$ cat config.mk
export PLATFORM = asap7
export DESIGN_NAME = updown_counter_n
export DESIGN_NICKNAME = d
export VERILOG_FILES = /design/src/rtl/updown_counter_n.sv
export SDC_FILE = /design/constraint.sdc
export NUM_CORES = 1
export LEC_CHECK = 0
export BUFFER_PORTS_ARGS = -buffer_cell BUFx2_ASAP7_75t_R
export CORE_MARGIN = 2
export CORE_UTILIZATION = 40
export CORNER = WC
export DETAILED_ROUTE_END_ITERATION = 12
export PLACE_DENSITY = 0.67
export SETUP_SLACK_MARGIN = 40.0
export SYNTH_ARGS = -nofsm -noshare
export SYNTH_HDL_FRONTEND = slang
export SYNTH_SLANG_ARGS = --single-unit
$ cat constraint.sdc
# times in ps, capacitances in fF
create_clock -name clk -period 400 [get_ports clk]
set_input_delay 40 -clock clk [delete_from_list [all_inputs] [get_ports clk]]
set_output_delay 40 -clock clk [all_outputs]
set_load 0.5 [all_outputs]
$ cat src/rtl/updown_counter_n.sv
// rtl/updown_counter_n.sv - parametrised up/down counter with prescaler, load, clear and sticky flags
//
// Purpose: general-purpose counting primitive. Counts 0..MOD-1 in either
// direction, one step every PRESCALE enabled cycles, wrapping or saturating
// at the limits, with a one-cycle terminal-count pulse and sticky
// overflow/underflow flags.
//
// Ports:
//   clk       in   clock, rising edge active
//   reset     in   asynchronous active-low reset
//   en        in   count enable (advances the prescaler)
//   up        in   direction, 1 = up, 0 = down
//   clr       in   synchronous clear of count and prescaler
//   load      in   synchronous parallel load of d (clamped to MOD-1)
//   d         in   load value
//   flag_clr  in   synchronous clear of ovf/unf
//   c         out  registered count
//   tc        out  registered terminal-count pulse
//   ovf       out  sticky overflow flag
//   unf       out  sticky underflow flag

module updown_counter_n #(
    parameter int WIDTH    = 4,
    parameter int MOD      = 16,
    parameter int PRESCALE = 1,
    parameter int SATURATE = 0
) (
    input  logic             clk,
    input  logic             reset,
    input  logic             en,
    input  logic             up,
    input  logic             clr,
    input  logic             load,
    input  logic [WIDTH-1:0] d,
    input  logic             flag_clr,
    output logic [WIDTH-1:0] c,
    output logic             tc,
    output logic             ovf,
    output logic             unf
);

    localparam int PSW = (PRESCALE > 1) ? $clog2(PRESCALE) : 1;

    // The modulus may equal 2^WIDTH, so the top count is computed as an
    // integer before truncation to WIDTH bits.
    localparam logic [WIDTH-1:0] MAX_CNT = WIDTH'(MOD - 1);
    localparam logic [PSW-1:0]   PS_LAST = PSW'(PRESCALE - 1);

    logic [WIDTH-1:0] c_q,   c_d;
    logic [PSW-1:0]   ps_q,  ps_d;
    logic             tc_q,  tc_d;
    logic             ovf_q, ovf_d;
    logic             unf_q, unf_d;

    always_comb begin
        c_d   = c_q;
        ps_d  = ps_q;
        tc_d  = 1'b0;
        // Clearing first lets a same-edge set event below win.
        ovf_d = flag_clr ? 1'b0 : ovf_q;
        unf_d = flag_clr ? 1'b0 : unf_q;

        if (clr) begin
            c_d  = '0;
            ps_d = '0;
        end else if (load) begin
            c_d  = (d > MAX_CNT) ? MAX_CNT : d;
            ps_d = '0;
        end else if (en) begin
            if (ps_q == PS_LAST) begin
                ps_d = '0;
                if (up) begin
                    if (c_q == MAX_CNT) begin
                        tc_d  = 1'b1;
                        ovf_d = 1'b1;
                        if (SATURATE == 0) begin
                            c_d = '0;
                        end
                    end else begin
                        c_d = c_q + WIDTH'(1);
                    end
                end else begin
                    if (c_q == '0) begin
                        tc_d  = 1'b1;
                        unf_d = 1'b1;
                        if (SATURATE == 0) begin
                            c_d = MAX_CNT;
                        end
                    end else begin
                        c_d = c_q - WIDTH'(1);
                    end
                end
            end else begin
                ps_d = ps_q + PSW'(1);
            end
        end
    end

    always_ff @(posedge clk or negedge reset) begin
        if (!reset) begin
            c_q   <= '0;
            ps_q  <= '0;
            tc_q  <= 1'b0;
            ovf_q <= 1'b0;
            unf_q <= 1'b0;
        end else begin
            c_q   <= c_d;
            ps_q  <= ps_d;
            tc_q  <= tc_d;
            ovf_q <= ovf_d;
            unf_q <= unf_d;
        end
    end

    assign c   = c_q;
    assign tc  = tc_q;
    assign ovf = ovf_q;
    assign unf = unf_q;

endmodule
## After elaboration in Yosys (flattened, before gate mapping)

Index checks and enable logic that the tools add are counted.

| cells by class | value |
|---|---|
| $add $sub $neg | 3 |
| reduce and logical (&&, ||, !) cells | 3 |
| muxes and demuxes | 32 |
| equality and inequality tests | 2 |

Operators with widths:

| operator | count |
|---|---|
| $mux W4 | 7 |
| $mux W1 | 25 |
| $add A4 B1 Y4 const B | 1 |
| $eq A4 B4 Y1 const B | 1 |
| $logic_not A4 Y1 | 1 |
| $sub A4 B1 Y4 const B | 1 |
| $ne A3 B3 Y1 const B | 1 |
| $reduce_bool A3 Y1 | 1 |
| $reduce_and A2 Y1 | 1 |
| $add A1 B1 Y1 const B | 1 |

| storage, ports and cells | value |
|---|---|
| output and inout port bits | 7 |
| word-level logic and storage cells | 45 |
| bits in registers | 8 |
| input bits | 11 |

## Logic depth before layout (Yosys ltp)

Gate-level depths: netlist (run 1).

| depth | value |
|---|---|
| depth in word-level cells | 7 |
| gate-level depth with buffers | 5 |
| gate-level depth less buffers | 4 |

## Least setup slack after synthesis (run 1)

No wires, ideal clock.

| timing | value |
|---|---|
| path kind | register to register |
| from | register c_q[0], in the netlist c[0] |
| to | register tc_q, in the netlist tc |
| period minus slack after synthesis | 314.9 ps |
| cell stages (with the launch flop) | 6 |
| arrival time | 281.6 ps |
| slack | 85.1 ps |
| path buffers | 1 |
| cells stage by stage | DFFASRHQNx1 > INVx3 > OR4x1 > NOR2x1 > OA211x2 > BUFx2 |

| on the way | value |
|---|---|
| cells in the longest elaborated chain, start to end | 7 |

Ends and longest elaborated chain:

| what | line | text |
|---|---|---|
| start: declaration | 49 | `logic [WIDTH-1:0] c_q, c_d;` |
| start signal: assignment | 101 | `c_q <= '0;` |
| start signal: assignment | 107 | `c_q <= c_d;` |
| $eq A4 B4 Y1 or $logic_not A4 Y1 (tied branches) | 73, 83 |  |
| $mux W1, on equally long branches | 73, 83 |  |
| $mux W1 (*) | 72 | `if (up) begin` |
| $mux W1 (*) | 70 | `if (ps_q == PS_LAST) begin` |
| $mux W1 (*) | 69 | `end else if (en) begin` |
| $mux W1 (*) | 66 | `end else if (load) begin` |
| $mux W1 (*) | 63 | `if (clr) begin` |
| via tc_d | 51 | `logic tc_q, tc_d;` |
| end signal: assignment | 109 | `tc_q <= tc_d;` |
| end: declaration | 51 |  |

Mark *: on every way through the listed nets, which the timed path passes. The rest lies on a longest branch.
A chain may end at the register's enable or synchronous reset.

## Final worst setup path (run 1)

| timing | value |
|---|---|
| from | register c_q[1], in the netlist c[1] |
| to | register c_q[1], in the netlist c[1] |

| on the way | value |
|---|---|
| cells in the longest elaborated chain, start to end | 7 |

Ends and longest elaborated chain:

| what | line | text |
|---|---|---|
| $sub A4 B1 Y4, or another cell as far along | 90 | `c_d = c_q - WIDTH'(1);` |
| $mux W4, on equally long branches | 83, 73 |  |
| $mux W4 (*) | 72 |  |
| $mux W4 (*) | 70 |  |
| $mux W4 (*) | 69 |  |
| $mux W4 (*) | 66 |  |
| $mux W4 (*) | 63 |  |

Every way passes the cells marked *; elsewhere a longest branch is shown, timed or not. The select of a mux whose other input is x is not followed.

==> metrics.cfg, run 1 <==
[cts]
cts_buffers=3
cts_max_path_buffers=2
tritoncts=built
clk_pin_slew_ps=24
cts_resized=0
htreeDepth=1
cts_root_buf=BUFx2
clock_latency_ps=55
cts_num_sinks=7

[timing]
finalCritPeriodShare_pct=76.97
relSlewSlack_pct=72.84
grt_setup_unrepaired=no
hold_violations=0
period_needed_ps=307.9
clock.fmax_mhz=3248
drv_slew=0
hold_slack_ps=2.332
finClkSkew_ps=1.081
worst_pin_slew_ps=86.92
tns_ps=0
setup_viol=0

[floorplanning]
num_rows=14
start_util_pct=44.86
core_um2=15.31
die_h_um=8.143
fp.dieW_um=8.143
ios=18
die_area_um2=66.31

[grt]
grt_pass1_vias=556
grt_use_total_pct=2.957
m3_usage_pct=5.533
grt_max_degree=10
grt_pass1_wl_um=252
use_m4_pct=1.645
m2_usage_pct=5.594
busiest_layer=M2
grt_overflow=0

[yosys]
synth_comb_area_leader=simple AND/OR/NAND/NOR gates
yosys.area_share.adder_pct=0
yosys-top-cells-area=DFFASRHQNx1, OR4x1, INVx1
ys_types=21
syn_inst=56
synth_flop_cell=DFFASRHQNx1
syn_area_um2=6.867
synth-seq-cells=7
synth_simple_gate_area_share_pct=29.72
ys_seq_area_share_pct=38.64
avgSynthCellArea_um2=0.1226
yosysWarnings=1
ys_top_cells_by_count=INVx1, DFFASRHQNx1, OR4x1, BUFx2
yosysTopAreaCell=DFFASRHQNx1
synth-compound-area-share_pct=13.38
synth_xor_area_share_pct=4.671
async_reset_ff_share_pct=100.0
synth_top_cell_area_share_pct=38.64
synth.most_common_cell=INVx1

[worst_setup_path]
cpMostUsedCell=XNOR2x2
crit_path_end_kind=flop
worst-path-max-fanout=4
crit_start=c[1]
slowest_delay_ps=111
path_class=reg2reg
crit_chain=XNOR2x2 > XNOR2x2 > OR3x1 > AND3x1
r2r_cells=4
reg2reg_slack_ps=92
required_ps=429
r2r_start=c[1]
endpoint=c[1]
worstPathArrival_ps=337
r2r-end=c[1]
crit_slowest_cell=DFFASRHQNx1
crit_path_start_kind=flop

[placed_design]
io_buffer_count=17
routabilityCongestion=0.5033
dpl-instance-area_um2=8.894
dpl.hpwl_um=127.7

[layout]
area_growth_syn_to_layout_pct=37.80
final_util_pct=61.81
seqCellArea_um2=2.654
final_layout_size_suffix_gt1_share_pct=40.74
nNetsFinal=93
final_area_um2=9.462
antenna_cells=0
fillers=99
multi_input_area_um2=3.281

[routing]
first_pass_iters=3
wl_um=150
wl_per_cell_um=1.376
vias=568
vias_per_cell=5.211
ant_nets=0
drt_iter0_drc=26
drcViolationCount=0

[power]
p_leak_nw=91.43
p_per_area_nw_per_um2=4656
max-vdd-ir-drop_uv=1699

[job]
cap_violations=0

[worst_hold_path]
hp-class=in2reg
whs_path_depth=2

[run_status]
status=complete, no violations

## power breakdown
group / leakage, nW / total (W) / switching, W / internal, W
logic: 70.4 / 0.0000107 / 0.00000516 / 0.00000550
registers: 13.9 / 0.0000125 / 0.000000994 / 0.0000115
clock network: 7.07 / 0.0000208 / 0.00000668 / 0.0000141
total: 91.4 / 0.0000441 / 0.0000128 / 0.0000311
## stage by stage
stage	setup slack, ps	cells	power (W)
final	92.11	109	0.00004406
after global routing	81.68	109	0.00004568
after CTS	91.09	108	0.00004417
after detailed placement	90.03	103	0.00002335
after global placement	91.47	103	0.00002337
after floorplan	85.11	62	0.00001982
## sequential cells by signal, summed over array words and instances (netlist names)
signal,count
tc,1
c,4
ovf,1
unf,1
## routing by layer
| metal | part of all wire, % | wire, um |
|---|---|---|
| M2 | 37 | 56 |
| M7 | 0 | 0 |
| M3 | 43 | 65 |
| M4 | 10 | 15 |
| M5 | 8.7 | 13 |
| M6 | 0 | 0 |
## cells by family after synthesis
logic type	after synthesis
and+or+nand+nor	22
buffers and inverters	16
AOI/OAI and AO/OA	8
DFF	7
xor gates and xnor gates	2
other	1
## what timing repair did
| action | 4_1_cts | 5_1_grt |
|---|---|---|
| setup buffers | 0 | 0 |
| hold endpoints to repair | 7 | 5 |
| hold buffers | 1 | 1 |
## placed cells by master, fill, tap and decap left out
master / synthesis / layout
BUFx2: 4 / 22
INVx1: 9 / 9
DFFASRHQNx1: 7 / 7
TIEHIx1: 1 / 7
OR4x1: 5 / 5
NOR2x1: 3 / 3
NAND2x1: 3 / 3
OR3x1: 3 / 3
AND4x1: 3 / 3
INVx3: 2 / 2
AO32x1: 2 / 2
AND2x2: 2 / 2
AOI21x1: 2 / 2
AND3x1: 2 / 2
XNOR2x2: 2 / 2
INVx2: 1 / 1
OA211x2: 1 / 1
AO221x1: 1 / 1
OA21x2: 1 / 1
OR2x2: 1 / 1
AO21x1: 1 / 1
BUFx10: 0 / 1
## cell type report
type	count	area share (%)
Timing Repair Buffer	19	14.64
Tie cell	7	3.236
Tap cell	28	8.629
Multi-Input combinational cell	32	34.67
Inverter	12	6.317
Clock buffer	4	4.468
Sequential cell	7	28.04
## critical path: cells and delay by family, from the launching register on
kind	cells	cell delay (ps)
flip-flops	1	111
AND/OR/NAND/NOR	2	59
XOR/XNOR	2	111
## worst min-delay path by stage
stage               slack [ps]   from  endpoint
detailed placement          42  reset       unf
global placement            42  reset       unf
global route                 2    clr      c[0]
floorplan                   12  reset      c[0]
CTS                        0.3  reset       unf
finish                       2    clr      c[0]
(Power assumes the default switching activity.)
==> run 2, diff against run 1 <==
==> constraint.sdc (replaced) <==
# times in ps, capacitances in fF
create_clock -name clk -period 305 [get_ports clk]
set_input_delay 30.5 -clock clk [delete_from_list [all_inputs] [get_ports clk]]
set_output_delay 30.5 -clock clk [all_outputs]
set_load 0.5 [all_outputs]
==> run 2 against run 1 <==
  * Fmax decreased by 0.37%
  * Largest power group unchanged
  * Critical path type unchanged
  * Critical endpoint unchanged
  * The flow now finishes with violations (negative setup slack)
  * Non-clock buffer count up 5
  * Combinational power rose by 58%
  * Largest cell class unchanged
==> metrics.cfg, run 2 (synthesized netlist as in run 1, its figures left out) <==
[placed_design]
io_buffer_count=17
dpl.hpwl_um=129
placed_cells=106
routabilityCongestion=0.4982

[layout]
nNetsFinal=98
final_common_cell=BUFx2
mostFrequentLayoutCells=BUFx2, INVx1, DFFASRHQNx1, TIEHIx1, OR4x1
multi_input_area_um2=3.281
seqCellArea_um2=2.654
largest_reg_flops=4
final_util_pct=65.90
antenna_cells=0
fillers=104
area_growth_syn_to_layout_pct=46.93
final_layout_size_suffix_gt1_share_pct=45.35
stdcell_count=114

[power]
p_switching_w=0.00001784
p_leak_nw=108.5
p_comb_share_pct=27.8
max-vdd-ir-drop_uv=2054
swShare_pct=29.24
p_per_area_nw_per_um2=6048
p_seq_share_pct=27.1
intPower_w=0.00004307
clkPwrFrac_pct=45.1

[cts]
htreeDepth=1
cts_root_buf=BUFx2
tritoncts=built
cts_max_path_buffers=2
clock_latency_ps=55
cts_buffers=3
clk_pin_slew_ps=25
cts_num_sinks=7

[timing]
worst_pin_slew_ps=89.32
grt_setup_unrepaired=yes
timing.final.ws_setup_ps=-4.030
finClkSkew_ps=1.610
clock.fmax_mhz=3236
finalCritPeriodShare_pct=101.3
hold_violations=0
relSlewSlack_pct=72.09
hold_slack_ps=4.863
setup_viol=1
period_needed_ps=309.0
drv_slew=0

[grt]
grt_pass1_wl_um=263
grt_overflow=0
grt_pass1_vias=605
grt_max_degree=10
grt_use_total_pct=3.062

[routing]
m3WireLength_um=73
first_pass_iters=3
wl_m4_um=17
wl_um=161
ant_nets=0
drt-m2-wl_um=58
vias_per_cell=5.289
vias=603
drcViolationCount=0
drt_iter0_drc=30
wl_per_cell_um=1.412

[floorplanning]
core_um2=15.31
num_rows=14
fp.dieW_um=8.143
die_area_um2=66.31
start_util_pct=44.86
ios=18
die_h_um=8.143

[worst_setup_path]
required_ps=335
path_class=reg2reg
crit_path_start_kind=flop
r2r_cells=4
worst-path-max-fanout=4
crit_path_end_kind=flop
reg2reg_slack_ps=-4
worstPathArrival_ps=339

[job]
cap_violations=0

[run_status]
status=finished with violations
failed_checks=negative setup slack

[worst_hold_path]
hp-class=in2reg
whs_path_depth=3

-- run 2: cell types whose count changed in the layout (fill, tap and decap cells not counted), sizes merged --
cell / before / now
BUF: 23 / 28
-- run 2: final cells by class --
type | instances | area share [%]
multi-input combinational | 32 | 32.51
sequential | 7 | 26.30
timing repair buffer | 24 | 19.80
tap | 28 | 8.092
inverter | 12 | 6.069
clock buffer | 4 | 4.191
tie | 7 | 3.035
-- run 2: final timing paths --
kind / endpoint / startpoint
max: c[1] / c[1]
min in group asynchronous: unf / reset
max reg2reg: c[1] / c[1]
max in group asynchronous: c[1] / reset
min reg2reg: ovf / ovf
min: c[0] / d[0]
-- run 2: worst max-delay path: stages, from the launching register on --
cell and delay [ps]:
DFFASRHQNx1 114, XNOR2x2 67, XNOR2x2 44, OR3x1 22, AND3x1 36
-- run 2: per-layer routing --
metal  track usage, %  up-vias  part of all wire [%]
M1                  -      239                     -
M2              5.798      309                    36
M3              5.717       41                    45
M4              1.645       14                    11
M5              1.912        0                   7.5
M6                  0        0                     0
M7                  0        -                     0
-- run 2: through the flow --
step	power [W]	TNS (ps)	worst slack, ps	area, um^2
global route	0.00006315	-28.21	-11.65	10.09
finish	0.00006102	-4.030	-4.030	10.09
detailed placement	0.00003186	-7.136	-7.136	9.185
CTS	0.00006028	-5.260	-5.260	9.944
floorplan	0.00002597	-17.82	-8.617	7.130
global placement	0.00003185	-5.361	-5.361	9.185
-- run 2: power by group through the flow --
stage | clock, W | combinational, W | sequential [W]
finish | 0.0000275 | 0.0000169 | 0.0000166
global route | 0.0000286 | 0.0000179 | 0.0000167
CTS | 0.0000275 | 0.0000163 | 0.0000166
detailed placement | 0 | 0.0000150 | 0.0000168
global placement | 0 | 0.0000150 | 0.0000168
floorplan | 0 | 0.00000932 | 0.0000167
-- run 2: what timing repair did --
action,4_1_cts,5_1_grt
setup buffers,0,1
hold endpoints to repair,8,0
endpoints found under the setup margin,10,10
resized for setup,5,1
pin swaps,2,1
hold buffers,3,0
==> run 3, diff against run 2 <==
--- a/config.mk
+++ b/config.mk
@@ -11,6 +11,7 @@
 export CORNER = WC
 export DETAILED_ROUTE_END_ITERATION = 12
 export PLACE_DENSITY = 0.67
+export RECOVER_POWER = 100
 export SETUP_SLACK_MARGIN = 40.0
 export SYNTH_ARGS = -nofsm -noshare
 export SYNTH_HDL_FRONTEND = slang
==> constraint.sdc (replaced) <==
# times in ps, capacitances in fF
create_clock -name clk -period 380 [get_ports clk]
set_input_delay 38 -clock clk [delete_from_list [all_inputs] [get_ports clk]]
set_output_delay 38 -clock clk [all_outputs]
set_load 0.5 [all_outputs]
==> run 3 against run 2 <==
  * The flow now finishes without violations
  * Clock power decreased by 20%
  * Power is 24% lower
  * Die area unchanged
  * Wire length shrank 6.2%
  * Sequential share of layout area increased by 1.4 points
  * Utilization fell by 3.2 points
  * Clock skew decreased by 0.63 ps
  * Combinational power decreased by 31%
  * Non-clock buffer count down 3
  * Critical path depth unchanged
  * Register-to-register slack improved by 76 ps
  * Fmax increased by 0.31%
  * Critical path type unchanged
==> metrics.cfg, run 3 (synthesized netlist as in run 1, its figures left out) <==
[run_status]
status=complete, no violations

[grt]
grt_pass1_wl_um=257
grt_use_total_pct=3.010
grt_overflow=0
grt_pass1_vias=572
grt_max_degree=10

[cts]
clk_pin_slew_ps=24
cts_max_path_buffers=2
htreeDepth=1
clock_latency_ps=55
tritoncts=built
cts_root_buf=BUFx2
cts_num_sinks=7
cts_buffers=3

[timing]
clock.fmax_mhz=3246
setup_viol=0
period_needed_ps=308.1
drv_slew=0
worst_pin_slew_ps=86.97
relSlewSlack_pct=72.82
timing.final.ws_setup_ps=71.92
finClkSkew_ps=0.9755
tns_ps=0
hold_violations=0
grt_setup_unrepaired=no
finalCritPeriodShare_pct=81.07

[power]
p_leak_nw=92.66
max-vdd-ir-drop_uv=1790
power_w=0.00004663
p_per_area_nw_per_um2=4861

[routing]
vias_per_cell=5.216
drt_iter0_drc=12
drcViolationCount=0
wl_per_cell_um=1.360
first_pass_iters=3
ant_nets=0
wl_um=151
vias=579

[worst_setup_path]
crit_path_start_kind=flop
worstPathArrival_ps=337
worst-path-max-fanout=4
path_class=reg2reg
crit_path_end_kind=flop
required_ps=409

[floorplanning]
num_rows=14
start_util_pct=44.86
core_um2=15.31
fp.dieW_um=8.143
ios=18
die_h_um=8.143
die_area_um2=66.31

[layout]
stdcell_count=111
final_common_cell=BUFx2
mostFrequentLayoutCells=BUFx2, INVx1, DFFASRHQNx1, TIEHIx1, OR4x1
nNetsFinal=95
largest_reg_flops=4
final_layout_size_suffix_gt1_share_pct=40.96
antenna_cells=0
seqCellArea_um2=2.654
multi_input_area_um2=3.281
area_growth_syn_to_layout_pct=39.71
fillers=98

[placed_design]
routabilityCongestion=0.5033
dp_slack_ps=70.03
placed_cells=103
dpl.hpwl_um=127.7
io_buffer_count=17

[worst_hold_path]
hp-class=in2reg

[job]
cap_violations=0

run 3: changes by cell type in the layout (fill, tap and decap cells not counted):
| cell | delta |
|---|---|
| BUFx6f | -3 |
| BUFx2 | +2 |
| BUFx3 | -2 |
| INVx1 | +2 |
| INVx2 | -2 |
run 3: critical path, stage by stage, from the launching register on:
cell and delay (ps):
DFFASRHQNx1 112, XNOR2x2 68, XNOR2x2 43, OR3x1 24, AND3x1 35
run 3: worst paths after layout:
path | depth (start not counted) | start | end | slack, ps
hold reg to reg | 2 | ovf | ovf | 100
setup / recovery | 4 | c[1] | c[1] | 72
max in group asynchronous | 4 | reset | tc | 310
setup reg to reg | 4 | c[1] | c[1] | 72
hold / removal | 3 | d[0] | c[0] | 13
min in group asynchronous | 3 | reset | c[0] | 17
run 3: stage by stage:
| stage | hold slack (ps) | cell area (um^2) | utilization [%] |
|---|---|---|---|
| floorplan | 9.752 | 7.130 | - |
| global placement | 40.01 | 8.894 | 58.10 |
| detailed placement | 40.31 | 8.894 | 58.10 |
| CTS | 12.04 | 9.608 | 62.76 |
| global route | 12.02 | 9.594 | 62.67 |
| finish | 12.90 | 9.594 | 62.67 |
run 3: metal layers:
layer,track usage [%],routed length (um),vias to the layer above
M7,0,0,-
M6,0,0,0
M5,1.542,9,0
M4,1.889,16,13
M3,5.855,69,34
M2,5.487,55,299
M1,-,-,233
run 3: final cells by class:
cell class	instances	area share [%]
Timing Repair Buffer	21	15.96
Tap cell	28	8.511
Tie cell	7	3.191
Multi-Input combinational cell	32	34.19
Sequential cell	7	27.66
Inverter	12	6.079
Clock buffer	4	4.407
run 3: repair_timing:
item | in CTS | in global routing
endpoints found under the hold margin | 8 | 0
hold buffers | 4 | 0
gates resized for setup | 0 | 0
setup buffers | 0 | 0
run 3: report_power, final:
part           internal, W  switching [W]  leakage [nW]
sequential       0.0000121     0.00000100          13.9
clock            0.0000148     0.00000706          7.07
combinational   0.00000597     0.00000552          71.7
total            0.0000330      0.0000136          92.7
